## src/rtl/sincos_double.sv

```systemverilog
// Angle-to-Cartesian helper: iterative rotation-mode CORDIC on a Q3.10 angle,
// with cos/sin normalized to IEEE-754 doubles.
module sincos_double #(
    parameter int unsigned ITER = 16,
    parameter int unsigned FRAC = 16
) (
    input  logic        clk,
    input  logic        reset,
    input  logic        enable,
    input  logic [12:0] angle,
    output logic [63:0] cos_out,
    output logic [63:0] sin_out,
    output logic        DataReady,
    output logic        busy
);
    localparam int unsigned W   = FRAC + 3;
    localparam int unsigned IW  = (ITER > 1) ? $clog2(ITER) : 1;
    localparam int unsigned SHL = (FRAC >= 10) ? FRAC - 10 : 0;
    localparam int unsigned SHR = (FRAC >= 10) ? 0 : 10 - FRAC;

    // Round a real constant to FRAC fraction bits (real-to-integer casts round to nearest).
    function automatic longint fix(input real r);
        return longint'(r * (2.0 ** FRAC));
    endfunction

    // atan(2^-i) via its Taylor series; i = 0 is pi/4 where the series converges too slowly.
    function automatic longint atan_fix(input int i);
        real x;
        real t;
        real s;
        s = 0.0;
        if (i == 0) begin
            s = 0.7853981633974483;
        end else begin
            x = 1.0 / (2.0 ** i);
            t = x;
            for (int k = 0; k < 60; k++) begin
                s = (k % 2 == 0) ? s + t / real'(2 * k + 1) : s - t / real'(2 * k + 1);
                t = t * x * x;
            end
        end
        return fix(s);
    endfunction

    // Exact fixed-point to double; W <= 53 keeps every magnitude inside the mantissa.
    function automatic logic [63:0] to_double(input logic signed [W-1:0] v);
        logic [W-1:0]  m;
        logic [51:0]   mant;
        logic [63:0]   res;
        int            p;
        res = 64'h0;
        if (v != '0) begin
            m = W'(v[W-1] ? -v : v);
            p = 0;
            for (int b = 0; b < int'(W); b++) begin
                if (m[b]) p = b;
            end
            mant = 52'(53'(m) << (52 - p));
            res  = {v[W-1], 11'(1023 + p - int'(FRAC)), mant};
        end
        return res;
    endfunction

    localparam logic signed [W-1:0] K_F       = W'(fix(0.6072529350));
    localparam logic signed [W-1:0] PI_F      = W'(fix(3.141592653589793));
    localparam logic signed [W-1:0] HALF_PI_F = W'(fix(1.5707963267948966));

    logic signed [W-1:0] atan_lut [ITER];
    for (genvar g = 0; g < int'(ITER); g++) begin : g_lut
        localparam logic signed [W-1:0] ATAN_G = W'(atan_fix(g));
        assign atan_lut[g] = ATAN_G;
    end

    typedef enum logic [1:0] {IDLE, ROTATE, CONVERT} state_t;

    state_t              state;
    logic signed [W-1:0] x, y, z;
    logic [IW-1:0]       i;
    logic                neg;

    logic signed [63:0]  a64;
    logic signed [W-1:0] z_in, z_fold;
    logic                neg_fold;
    logic signed [W-1:0] xs, ys, x_nx, y_nx, z_nx, xc, yc;

    // Angle capture and fold into [-pi/2, pi/2], remembering the half-turn as a sign flip.
    always_comb begin
        a64      = 64'(signed'(angle));
        z_in     = W'((a64 <<< SHL) >>> SHR);
        z_fold   = z_in;
        neg_fold = 1'b0;
        if (z_in > HALF_PI_F) begin
            z_fold   = z_in - PI_F;
            neg_fold = 1'b1;
        end else if (z_in < -HALF_PI_F) begin
            z_fold   = z_in + PI_F;
            neg_fold = 1'b1;
        end
    end

    // One CORDIC micro-rotation, plus the post-fold sign correction.
    always_comb begin
        xs = x >>> i;
        ys = y >>> i;
        if (!z[W-1]) begin
            x_nx = x - ys;
            y_nx = y + xs;
            z_nx = z - atan_lut[i];
        end else begin
            x_nx = x + ys;
            y_nx = y - xs;
            z_nx = z + atan_lut[i];
        end
        xc = neg ? -x : x;
        yc = neg ? -y : y;
    end

    always_ff @(posedge clk or negedge reset) begin
        if (!reset) begin
            state     <= IDLE;
            x         <= '0;
            y         <= '0;
            z         <= '0;
            i         <= '0;
            neg       <= 1'b0;
            cos_out   <= 64'h0;
            sin_out   <= 64'h0;
            DataReady <= 1'b0;
            busy      <= 1'b0;
        end else begin
            DataReady <= 1'b0;
            case (state)
                IDLE: begin
                    if (enable) begin
                        z     <= z_fold;
                        neg   <= neg_fold;
                        x     <= K_F;
                        y     <= '0;
                        i     <= '0;
                        busy  <= 1'b1;
                        state <= ROTATE;
                    end
                end
                ROTATE: begin
                    x <= x_nx;
                    y <= y_nx;
                    z <= z_nx;
                    i <= i + IW'(1);
                    if (i == IW'(ITER - 1)) state <= CONVERT;
                end
                CONVERT: begin
                    cos_out   <= to_double(xc);
                    sin_out   <= to_double(yc);
                    DataReady <= 1'b1;
                    busy      <= 1'b0;
                    state     <= IDLE;
                end
                default: state <= IDLE;
            endcase
        end
    end
endmodule
```

## config.mk

```make
export PLATFORM = asap7
export DESIGN_NAME = sincos_double
export DESIGN_NICKNAME = d
export VERILOG_FILES = /design/src/rtl/sincos_double.sv
export SDC_FILE = /design/constraint.sdc
export NUM_CORES = 1
export LEC_CHECK = 0
export BUFFER_PORTS_ARGS = -buffer_cell BUFx2_ASAP7_75t_R
export CAP_MARGIN = 20
export CORE_MARGIN = 0.75
export CORE_UTILIZATION = 62
export CORNER = WC
export DETAILED_ROUTE_END_ITERATION = 8
export HOLD_SLACK_MARGIN = 15.0
export PLACE_DENSITY = 0.84
export SLEW_MARGIN = 40
export SYNTH_ARGS = -nofsm -noshare
export SYNTH_HDL_FRONTEND = slang
export SYNTH_SLANG_ARGS = --single-unit
```

## constraint.sdc

```tcl
# times in ps, capacitances in fF
create_clock -name clk -period 1728 [get_ports clk]
set_input_delay 86.4 -clock clk [delete_from_list [all_inputs] [get_ports clk]]
set_output_delay 86.4 -clock clk [all_outputs]
set_load 1 [all_outputs]
```

=== Word level (Yosys, flattened, before mapping) ===
Memories as Yosys holds them, arrays and structs flattened.
Index checks and enable logic that the tools add are counted.

* Register bits after elaboration: 194
* Bits in read-only memories: 304
* Input bits: 16
* Output and inout bits: 130
* Word-level logic and storage cells: 121
* Memories: 1

* Add/subtract/negate cells: 19
* Order comparisons: 3
* Equality and inequality tests: 5
* Shifts and indexed selects: 4
* Muxes and demuxes: 69
* Bitwise operators: 1
* Reductions and logical operators: 9

{| class="wikitable"
|+ Memory list
! name !! words !! width !! rd ports !! clocked after Yosys merged registers in !! wr ports !! line !! source
|-
| (no name shown) || 16 || 19 || 1 || 0 || 0 || 112 || <nowiki>z_nx = z + atan_lut[i];</nowiki>
|}

{| class="wikitable"
|+ Operator list
! operator !! count
|-
| 2-to-1 mux 32 bit || 38
|-
| 2-to-1 mux 19 bit || 14
|-
| 2-to-1 mux 64 bit || 2
|-
| one-hot mux 19 bit (2 select lines) || 3
|-
| left shift 19 x 32 -> 52 bit || 2
|-
| negator 19 bit || 4
|-
| subtractor 7 x 32 -> 32 bit, first input constant || 2
|-
| adder 19 bit || 3
|-
| subtractor 19 bit || 3
|-
| nonzero test 19 bit || 2
|-
| >>> shifter 19 x 4 -> 19 bit || 2
|-
| adder 11 bit, first input constant || 2
|-
| subtractor 11 x 6 -> 11 bit, second input constant || 2
|-
| adder 19 bit, second input constant || 1
|-
| > comparator 19 x 18 -> 1 bit, second input constant || 1
|-
| < comparator 19 x 18 -> 1 bit, second input constant || 1
|-
| subtractor 19 bit, second input constant || 1
|-
| one-hot mux 4 bit (2 select lines) || 1
|-
| AND reduction 2 bit || 4
|-
| 2-to-1 mux 1 bit || 6
|-
| greater-or-equal comparator 5 bit, second input constant || 1
|-
| NOT 4 -> 5 bit || 1
|-
| adder 4 x 1 -> 4 bit, second input constant || 1
|-
| == test 4 bit, second input constant || 1
|-
| other kinds (9) || 12
|}

=== Logic depth before layout (Yosys ltp) ===
Gate-level depths: netlist of run 1.

* Depth after elaboration: 27
* Gate-level depth with buffers: 28
* Gate-level depth less buffers: 24

=== Worst setup path after synthesis of run 1 ===
OpenSTA, ideal clock, no wires.

* Path type: reg-to-reg
* Start point: reg i[3]
* End point: reg z[17]
* Setup time: 34.4 ps
* Arrival: 1443.0 ps
* Data required time: 1693.6 ps
* Setup slack: 250.5 ps
* Cell stages (with the launch flop): 29
* Buffers on the path: 7
* Clock period less this slack: 1477.5 ps
* Cells stage by stage: DFFASRHQNx1 > BUFx2 > BUFx2 > BUFx2 > BUFx2 > BUFx2 > BUFx2 > BUFx2 > OR2x2 > AND2x2 > FAx1 > FAx1 > FAx1 > FAx1 > MAJx2 > MAJx2 > FAx1 > FAx1 > MAJx2 > MAJx2 > MAJx2 > MAJx2 > MAJx2 > MAJx2 > MAJx2 > AND3x1 > AO21x1 > XNOR2x2 > OA21x2

* Longest elaborated chain between the ends: 7
* Elaborated cells between the ends (all ways): 8
* Classes of those cells: 2 x add/sub; 4 x mux; 1 x bitwise; 1 x memory

{| class="wikitable"
|+ RTL lines
! item !! line !! source
|-
| start, declared || 78 || <nowiki>logic [IW-1:0] i;</nowiki>
|-
| start signal, assigned || 148 || <nowiki>i <= i + IW'(1);</nowiki>
|-
| NOT 4 -> 5 bit (not written as such) * || 108, 112 ||
|-
| memory (16 x 19 bit) * || -- ||
|-
| 2-to-1 mux 19 bit (not written as such) * (2 in a row) || 112 ||
|-
| subtractor 19 bit / adder 19 bit (equally long branches) || 108, 112 ||
|-
| 2-to-1 mux 19 bit * || 105 || <nowiki>if (!z[W-1]) begin</nowiki>
|-
| one-hot mux 19 bit (2 select lines) * || 132 || <nowiki>case (state)</nowiki>
|-
| end signal, assigned || 135 || <nowiki>z <= z_fold;</nowiki>
|-
| end signal, assigned || 147 || <nowiki>z <= z_nx;</nowiki>
|-
| end, declared || 77 || <nowiki>logic signed [W-1:0] x, y, z;</nowiki>
|}

Mark *: on every way between the ends. The rest lies on a longest branch, timed or not. The select of a mux whose other input is x is not followed.
A chain may end at the register's enable or synchronous reset.

=== Worst setup path in the final report of run 1 ===
* Start point: reg i[1]
* End point: reg z[17]

The elaborated chain is that of the path after synthesis.

==> key figures, run 1 <==
Outcome
  – Status: completed

Clock tree
  – Total CTS buffers: 17
  – CTS sink cnt: 116
  – Htree depth: 4
  – Clk Latency, worst-skew pair: 133 ps
  – CTS tree: done
  – Clk root buf: BUFx4
  – CTS Buffer Depth: 2
  – Post-CTS Setup Bufs: 0
  – Clk slew on worst S/H paths: 22 ps

Place
  – Final GP Congestion: 0.6207
  – DP HPWL: 4216 microns
  – Port bufs: 75
  – DP Area: approximately 250 sq um

Detailed routing
  – Post-route ant nets: 0
  – Via density: approximately 8.4
  – Drt drc: 0
  – Initial DRC Count: between 500 and 600
  – Total wire length: roughly 5500 microns
  – Drt first pass iters: 5
  – Vias: ~20000
  – Routed WL per cell: 2.351 microns

Critical path
  – WP buf/inv: 1
  – Family with the most delay on the worst path: adder cells
  – Worst path required time: ~1800 ps
  – Worst Setup End Kind: register
  – Critical path cell sequence: INVx2 > NAND2x1 > AO21x1 > AO21x1 > AND2x2 > FAx1 > FAx1 > FAx1 > FAx1 > MAJx2 > MAJx2 > FAx1 > FAx1 > MAJx2 > MAJx2 > MAJx2 > MAJx2 > MAJx2 > MAJx2 > MAJx2 > AND3x1 > AO21x1 > XNOR2x2 > OA21x2
  – Delay of the slowest critical-path stage: 158 ps
  – CP Class: register to register
  – Start point of the critical path: i[1]
  – Crit path top cell by count: MAJx2
  – Maximum fanout along the worst path: 13
  – CP arrival: ~1500 ps
  – CP startpoint kind: register
  – Worst path slowest cell: DFFASRHQNx1
  – Reg2Reg Launch Point: i[1]

Global route
  – Gr usage total: 14.41%
  – Final global-route overflow total: 0
  – Largest net degree at the start of global routing: 63
  – Global-route wire length before repair: approximately 8600 microns
  – Number of global-route vias before repair: between 15000 and 20000

Timing
  – Final Cycle Share: 82.58%
  – Final setup TNS: 0 ps
  – Maximum clock rate: ~0.70 GHz
  – Tightest Pin Transition: roughly 190 ps
  – RSZ-0062 raised after global routing: no
  – Fin. max-slew vios: 0
  – Crit path time final: about 1400 ps
  – Setup violators final: 0
  – Max_slew headroom: between 40 and 50%
  – Final Hold Vio Count: 0
  – Clock skew: ~8.6 ps

Cells and area
  – Area grow syn2layout: 4.804%
  – Diode count: 0
  – Final #Nets: about 2200
  – Share of layout cells above drive strength 1: a little under two fifths
  – Post-layout util: approximately 65%
  – Final Cell Area: ~250 sq um

Synth
  – Synth area leaders: DFFASRHQNx1, AO21x1, XNOR2x2
  – Synth Area per Inst: between 0.1 and 0.15 sq um
  – Share of the synthesized area in the top cell type: a little under a fifth
  – Seq/Total Area, Yosys: 18.13%
  – Most numerous cell in the Yosys netlist: AO21x1
  – Ys Warns: 1
  – Netlist cell types: just over 50
  – #FFs+latches synth: ~120
  – Commonest cells in the netlist: AO21x1, BUFx2, INVx1
  – Ys flop type: DFFASRHQNx1
  – Post-synthesis cell count: 2067
  – Synth area leader: DFFASRHQNx1
  – Ys async rst share: 100.0%
  – Mapped cell area: 242.5 sq um

Floorplanning
  – Die area: between 400 and 500 sq um
  – Die width: around 21 microns
  – Initial Util: 62.25%
  – Die Ht: between 20 and 25 microns
  – I/O pin count: 146
  – FP Rows: 73
  – Core ar.: 389.5 sq um

Hold path
  – Worst hold path type: input pin to register
  – Hold path start: enable

Run
  – # Max-Cap Violations: 0
-- path summary, 6_finish.rpt --
path | to | slack [ps] | cells past startpoint
setup / recovery | z[17] | 301 | 24
hold / removal | x[2] | 22 | 3
setup reg to reg | z[17] | 301 | 24
hold reg to reg | cos_out[35] | 83 | 1
max in group asynchronous | y[7] | 1563 | 6
min in group asynchronous | cos_out[54] | 26 | 4
-- registers in the layout, indices dropped and copies added, names as in the netlist --
name / flops
DataReady: 1
busy: 1
cos_out: 25
i: 4
neg: 1
sin_out: 25
state: 2
x: 19
y: 19
z: 19
-- timing repair --
item | in CTS | in global routing
endpoints found under the hold margin | 46 | 0
endpoints found under the setup margin | 0 | 0
hold buffers | 3 | 0
-- metal layers --
metal  GRT usage [%]  wire [microns]  vias up
M3             31.96            2881     1616
M4             2.892             684      213
M2             31.12            1739    10551
M5             3.635             180        2
M7                 0               2        -
M6                 0               0        2
M1                 -               -     7241
-- metrics by stage --
stage | cells | hold slack, ps | worst slack [ps]
after global placement | 2257 | 82.66 | 296.5
after CTS | 2316 | 16.17 | 306.2
after detailed placement | 2281 | 83.79 | 313.5
after floorplan | 2251 | 58.15 | 250.5
final | 2334 | 22.07 | 301.0
after global routing | 2334 | 16.60 | 255.3
-- cells by family (layout without fill, tap and decap cells) --
group                      Yosys count  after routing  synth area share [%]
AOI/OAI and AO/OA                  751            751                 35.72
xor gates and xnor gates           140            140                 9.302
adders and majority gates           37             37                 2.303
buffers and inverters              394            331                 10.78
DFF                                116            116                 18.13
other                                2            186               0.03608
and+or+nand+nor                    627            627                 23.73
-- final cells by class --
cell class | instances | area (sq um)
Multi-Input combinational cell | 1555 | 172.3
Tie cell | 186 | 8.136
Clock inverter | 11 | 1.327
Timing Repair Buffer | 146 | 13.34
Inverter | 153 | 6.780
Sequential cell | 116 | 43.97
Fill cell | 2012 | 135.4
Tap cell | 146 | 4.257
Clock buffer | 21 | 4.024
-- worst reg2reg max path, stage delays in order (launching register included) --
cell,delay (ps)
DFFASRHQNx1,158
INVx2,84
NAND2x1,69
AO21x1,58
AO21x1,36
AND2x2,34
FAx1,44
FAx1,49
FAx1,75
FAx1,68
MAJx2,63
MAJx2,46
FAx1,66
FAx1,69
MAJx2,64
MAJx2,47
MAJx2,46
MAJx2,48
MAJx2,45
MAJx2,47
MAJx2,47
AND3x1,27
AO21x1,34
XNOR2x2,43
OA21x2,30
-- placed cells by master (no fill, tap or decap), types with 16 or more instances in the layout --
cell type	n
AOI21x1	50
AO21x1	237
OR2x2	54
AND3x1	71
OR4x1	22
XOR2x2	23
OA211x2	74
BUFx10	18
AO32x1	21
AND4x1	19
BUFx3	25
OAI22x1	27
INVx1	147
AO22x1	20
XNOR2x2	110
DFFASRHQNx1	116
AO221x1	33
BUFx6f	16
OR3x1	87
OAI21x1	56
MAJx2	27
TIEHIx1	116
NAND2x1	142
OA21x2	146
NOR2x1	72
BUFx2	96
TIELOx1	70
AND2x2	126
Power of run 1 is not shown: default switching activity piles up to over one toggle a cycle in this logic, so the estimate is an artifact.
==> run 2: changes to the inputs <==
--- a/config.mk
+++ b/config.mk
@@ -8,11 +8,11 @@
 export BUFFER_PORTS_ARGS = -buffer_cell BUFx2_ASAP7_75t_R
 export CAP_MARGIN = 20
 export CORE_MARGIN = 0.75
-export CORE_UTILIZATION = 62
+export CORE_UTILIZATION = 56
 export CORNER = WC
 export DETAILED_ROUTE_END_ITERATION = 8
 export HOLD_SLACK_MARGIN = 15.0
-export PLACE_DENSITY = 0.84
+export PLACE_DENSITY = 0.8
 export SLEW_MARGIN = 40
 export SYNTH_ARGS = -nofsm -noshare
 export SYNTH_HDL_FRONTEND = slang
==> constraint.sdc (replaced) <==
# times in ps, capacitances in fF
create_clock -name clk -period 1210 [get_ports clk]
set_input_delay 60.5 -clock clk [delete_from_list [all_inputs] [get_ports clk]]
set_output_delay 60.5 -clock clk [all_outputs]
set_load 1 [all_outputs]
==> run 2 against run 1 <==
Compared with the run above:
- the flow now finishes with violations (setup timing)
- via count is 2.1% higher
- fmax grew 17%
- utilization fell by 4.0 points
- critical path depth did not move
- register-to-register slack worse by 310 ps
- worst hold slack improved by 3.6 ps
- critical path type unchanged
- largest cell class unchanged
==> key figures, run 2 (same netlist as run 1, synthesis figures left out) <==
Global route
  – Final global-route overflow total: 0
  – Gr usage total: between 10% and 20%
  – Largest net degree at the start of global routing: 47
  – Global-route wire length before repair: around 9000 microns
  – Number of global-route vias before repair: roughly 18000

Detailed routing
  – Routed WL per cell: about 2.3 microns
  – Total wire length: approximately 5600 microns
  – Vias: between 20000 and 25000
  – Drt first pass iters: 4
  – Initial DRC Count: 601
  – Via density: between 8 and 9
  – Drt drc: 0
  – Post-route ant nets: 0

Clock tree
  – CTS Buffer Depth: 2
  – Clk root buf: BUFx4
  – CTS sink cnt: about 120
  – Total CTS buffers: 17
  – Clk Latency, worst-skew pair: 150 ps
  – Htree depth: 4
  – Clk slew on worst S/H paths: about 24 ps
  – CTS tree: done

Timing
  – Max_slew headroom: about 40%
  – Setup violators final: 2
  – Tightest Pin Transition: around 190 ps
  – Final Cycle Share: 100.6%
  – RSZ-0062 raised after global routing: yes
  – Crit path time final: between 1000 and 1500 ps
  – Clock skew: 28.45 ps
  – Final setup TNS: -10.91 ps
  – PnR worst setup slack: -7.311 ps
  – Final Hold Vio Count: 0
  – Maximum clock rate: just over 0.8 GHz
  – Fin. max-slew vios: 0

Cells and area
  – Diode count: 0
  – Post-layout util: 61.29%
  – Share of layout cells above drive strength 1: between 30% and 40%
  – Most frequent cells in the layout: AO21x1, BUFx2, INVx1, OA21x2, NAND2x1
  – Final #Nets: around 2300
  – Area grow syn2layout: 7.823%
  – Commonest non-fill, non-tap cell in the layout: AO21x1
  – Largest regs: cos_out: 25 flops, sin_out: 25 flops

Critical path
  – Worst Setup End Kind: register
  – R2R cell count: 24
  – CP arrival: 1320 ps
  – Maximum fanout along the worst path: 5
  – CP startpoint kind: register
  – CP Class: register to register
  – Worst path required time: between 1000 and 1500 ps

Place
  – DP HPWL: between 4000 and 5000 microns
  – Final GP Congestion: around 0.65
  – Port bufs: 75

Hold path
  – Worst hold path type: input pin to register
  – Hold Path Cell Cnt: 3

Outcome
  – Failing checks: setup timing
  – Status: complete, but fails checks

Floorplanning
  – Initial Util: ~57%
  – Die width: between 20 and 25 microns
  – Core ar.: 426.6 sq um
  – I/O pin count: between 100 and 150
  – FP Rows: between 70 and 80
  – Die area: around 500 sq um
  – Die Ht: approximately 22 microns

Run
  – # Max-Cap Violations: 0
==> run 2: cell count changes in the layout (fill, tap and decap cells not counted), sizes merged <==
| cell | previous run | this run |
|---|---|---|
| CKINVDC | 1 | 0 |
| BUF | 167 | 270 |
| INV | 163 | 165 |
==> run 2: final timing paths <==
| check | startpoint | endpoint | slack [ps] |
|---|---|---|---|
| hold / removal | angle[8] | z[14] | 26 |
| max in group asynchronous | reset | y[15] | 1039 |
| hold reg to reg | sin_out[55] | sin_out[55] | 83 |
| setup / recovery | i[2] | z[17] | -7 |
| min in group asynchronous | reset | cos_out[49] | 34 |
| setup reg to reg | i[2] | z[17] | -7 |
==> run 2: repair_timing <==
| action | in CTS | in global routing |
|---|---|---|
| endpoints found under the setup margin | 4 | 8 |
| endpoints found under the hold margin | 65 | 3 |
| hold buffers | 17 | 3 |
| pin swaps | 2 | 17 |
| setup buffers | 1 | 8 |
==> run 2: final cells by class <==
class / instances / area [sq um]
clock buffers: 20 / 3.951
clock inverters: 12 / 1.166
fillers: 2190 / 165.2
inverters: 153 / 6.794
multi-input cells: 1555 / 172.5
flip-flops and latches: 116 / 43.97
well taps: 152 / 4.432
tie cells: 186 / 8.136
repair buffers: 250 / 20.46
==> run 2: stage by stage <==
| step | worst slack (ps) | cells | hold slack (ps) | cell area [sq um] |
|---|---|---|---|---|
| finish | -7.311 | 2444 | 25.69 | 261.4 |
| floorplan | -124.5 | 2251 | 32.25 | 252.3 |
| CTS | 0.6984 | 2427 | 16.86 | 259.3 |
| global route | -32.44 | 2444 | 15.63 | 261.4 |
| global placement | -24.61 | 2369 | 82.63 | 251.2 |
| detailed placement | -36.94 | 2377 | 83.82 | 252.8 |
==> run 2: routing by layer <==
| metal | track usage [%] | routed length, microns |
|---|---|---|
| M4 | 2.795 | 647 |
| M5 | 3.467 | 152 |
| M3 | 29.32 | 2982 |
| M6 | 0 | 0 |
| M7 | 0.3247 | 11 |
| M2 | 29.43 | 1850 |
==> run 2: critical path: stages (launching register included) <==
cell and delay, ps:
DFFASRHQNx1 113, BUFx3 50, NAND2x1 18, AO21x1 37
AO21x1 37, AND2x4 31, FAx1 39, FAx1 54
FAx1 67, FAx1 54, MAJx2 54, MAJx2 45
FAx1 59, FAx1 59, MAJx2 55, MAJx2 46
MAJx2 44, MAJx2 46, MAJx2 44, MAJx2 45
MAJx2 46, AND3x1 27, AO21x1 34, XNOR2x2 43
OA21x2 30
Power of run 2 is left out for the same reason.
==> run 3: changes to the inputs <==
==> constraint.sdc (replaced) <==
# times in ps, capacitances in fF
create_clock -name clk -period 1080 [get_ports clk]
set_input_delay 54 -clock clk [delete_from_list [all_inputs] [get_ports clk]]
set_output_delay 54 -clock clk [all_outputs]
set_load 1 [all_outputs]
==> run 3 against run 2 <==
Compared with the run above:
- the flow still finishes with violations (setup timing)
- fmax is 1.8% higher
- sequential share of layout area is 0.83 points lower
- sequential cell count stayed put
- utilization is 3.2 points higher
- count of clock-buffer cells in the layout stayed put
- cell count is 7.0% higher
- via count is 3.7% higher
==> key figures, run 3 (same netlist as run 1, synthesis figures left out) <==
Timing
  – RSZ-0062 raised after global routing: yes
  – PnR worst setup slack: -116.2 ps
  – Tightest Pin Transition: roughly 180 ps
  – Setup violators final: 18
  – Maximum clock rate: roughly 0.84 GHz
  – Crit path time final: about 1200 ps
  – Final Cycle Share: 110.8%
  – Final setup TNS: -1276 ps
  – Max_slew headroom: 42.66%
  – Clock skew: approximately 8.5 ps
  – Final Hold Vio Count: 0
  – Fin. max-slew vios: 0

Place
  – DP HPWL: 4684 microns
  – Final GP Congestion: approximately 0.64
  – Port bufs: 75

Critical path
  – Worst Setup End Kind: register
  – R2R Setup Slk: -116 ps
  – CP startpoint kind: register
  – CP arrival: about 1300 ps
  – Maximum fanout along the worst path: 4
  – Reg2Reg Capture Point: z[17]
  – CP Class: register to register
  – Reg2Reg Launch Point: i[2]
  – R2R cell count: 23
  – Worst path required time: roughly 1200 ps

Cells and area
  – Diode count: 0
  – Share of layout cells above drive strength 1: 44.01%
  – Commonest non-fill, non-tap cell in the layout: BUFx2
  – Area grow syn2layout: 13.40%
  – Final #Nets: approximately 2500
  – Area occupied by multi-input gates: approximately 170 sq um
  – Largest regs: cos_out: 25 flops, sin_out: 25 flops
  – Seq. cell area: ~44 sq um
  – Fillers: 2150
  – Most frequent cells in the layout: BUFx2, AO21x1, INVx1, OA21x2, NAND2x1

Hold path
  – Hold Path Sink: z[17]
  – Hold path start: angle[11]
  – Worst hold path type: input pin to register
  – Hold Path Cell Cnt: 5

Global route
  – Final global-route overflow total: 0
  – Gr usage total: ~14%
  – Global-route wire length before repair: ~9300 microns
  – Number of global-route vias before repair: 18837
  – Largest net degree at the start of global routing: 53

Outcome
  – Failing checks: setup timing
  – Status: complete, but fails checks

Detailed routing
  – Post-route ant nets: 0
  – Routed WL per cell: roughly 2.3 microns
  – Total wire length: ~6000 microns
  – Initial DRC Count: about 550
  – Via density: approximately 8
  – Vias: around 21000
  – Drt drc: 0
  – Drt first pass iters: 4

Floorplanning
  – Die Ht: roughly 22 microns
  – I/O pin count: around 150
  – Core ar.: 426.6 sq um
  – Die area: ~500 sq um
  – Initial Util: a little under three fifths
  – Die width: around 22 microns
  – FP Rows: 76

Clock tree
  – CTS tree: done
  – Clk root buf: BUFx4
  – Clk slew on worst S/H paths: between 20 and 25 ps
  – Htree depth: 4
  – CTS Buffer Depth: 2
  – Total CTS buffers: 17
  – Clk Latency, worst-skew pair: around 140 ps
  – CTS sink cnt: between 100 and 150

Run
  – # Max-Cap Violations: 0
run 3: critical path, cell delays in order (launching register included):
cell         delay [ps]
DFFASRHQNx1         116
BUFx6f               43
OR3x1                48
OR2x2                40
AND2x4               32
FAx1                 40
FAx1                 51
FAx1                 63
FAx1                 55
MAJx2                54
MAJx2                45
FAx1                 61
FAx1                 51
MAJx2                53
MAJx2                45
MAJx2                44
MAJx2                45
MAJx2                44
MAJx2                45
MAJx2                47
AND3x1               27
AO21x1               35
XNOR2x2              44
OA21x2               30
run 3: metal layers:
metal  routed length [microns]  up-vias  global-route usage (%)
M3                        3153     1585                   31.09
M6                           0        3                       0
M2                        1880    11197                   30.68
M1                           -     7793                       -
M5                         179        3                   3.675
M4                         777      193                   3.398
M7                           1        -                       0
run 3: stage by stage:
step	std cells	utilization (%)	worst slack [ps]	area, sq um	hold slack [ps]
6_report	2615	64.46	-116.2	275.0	28.19
5_1_grt	2615	64.46	-152.3	275.0	18.70
4_1_cts	2591	63.87	-117.7	272.5	20.09
3_5_place_dp	2535	62.14	-147.7	265.1	81.97
3_3_place_gp	2527	61.79	-130.5	263.6	82.35
2_1_floorplan	2251	-	-254.5	252.3	25.75
run 3: cell type report:
class	instances	area share (%)
Multi-Input combinational cell	1555	62.73
Clock inverter	12	0.5037
Inverter	153	2.471
Clock buffer	20	1.389
Timing Repair Buffer	421	12.35
Tie cell	186	2.959
Sequential cell	116	15.99
Tap cell	152	1.612
run 3: timing repair:
action	in CTS	in global routing
hold endpoints to repair	67	0
pin swaps	11	14
setup buffers	6	18
hold buffers	18	0
gates cloned	0	2
setup endpoints to repair	20	40
run 3: how the worst max path moves through the flow:
stage / slack [ps] / cells past startpoint / from / endpoint
finish: -116 / 23 / i[2] / z[17]
global route: -152 / 23 / i[2] / z[16]
CTS: -118 / 23 / i[2] / z[17]
detailed placement: -148 / 23 / i[2] / z[17]
global placement: -131 / 23 / i[2] / z[17]
floorplan: -254 / 27 / i[1] / z[17]
Power of run 3 is left out for the same reason.
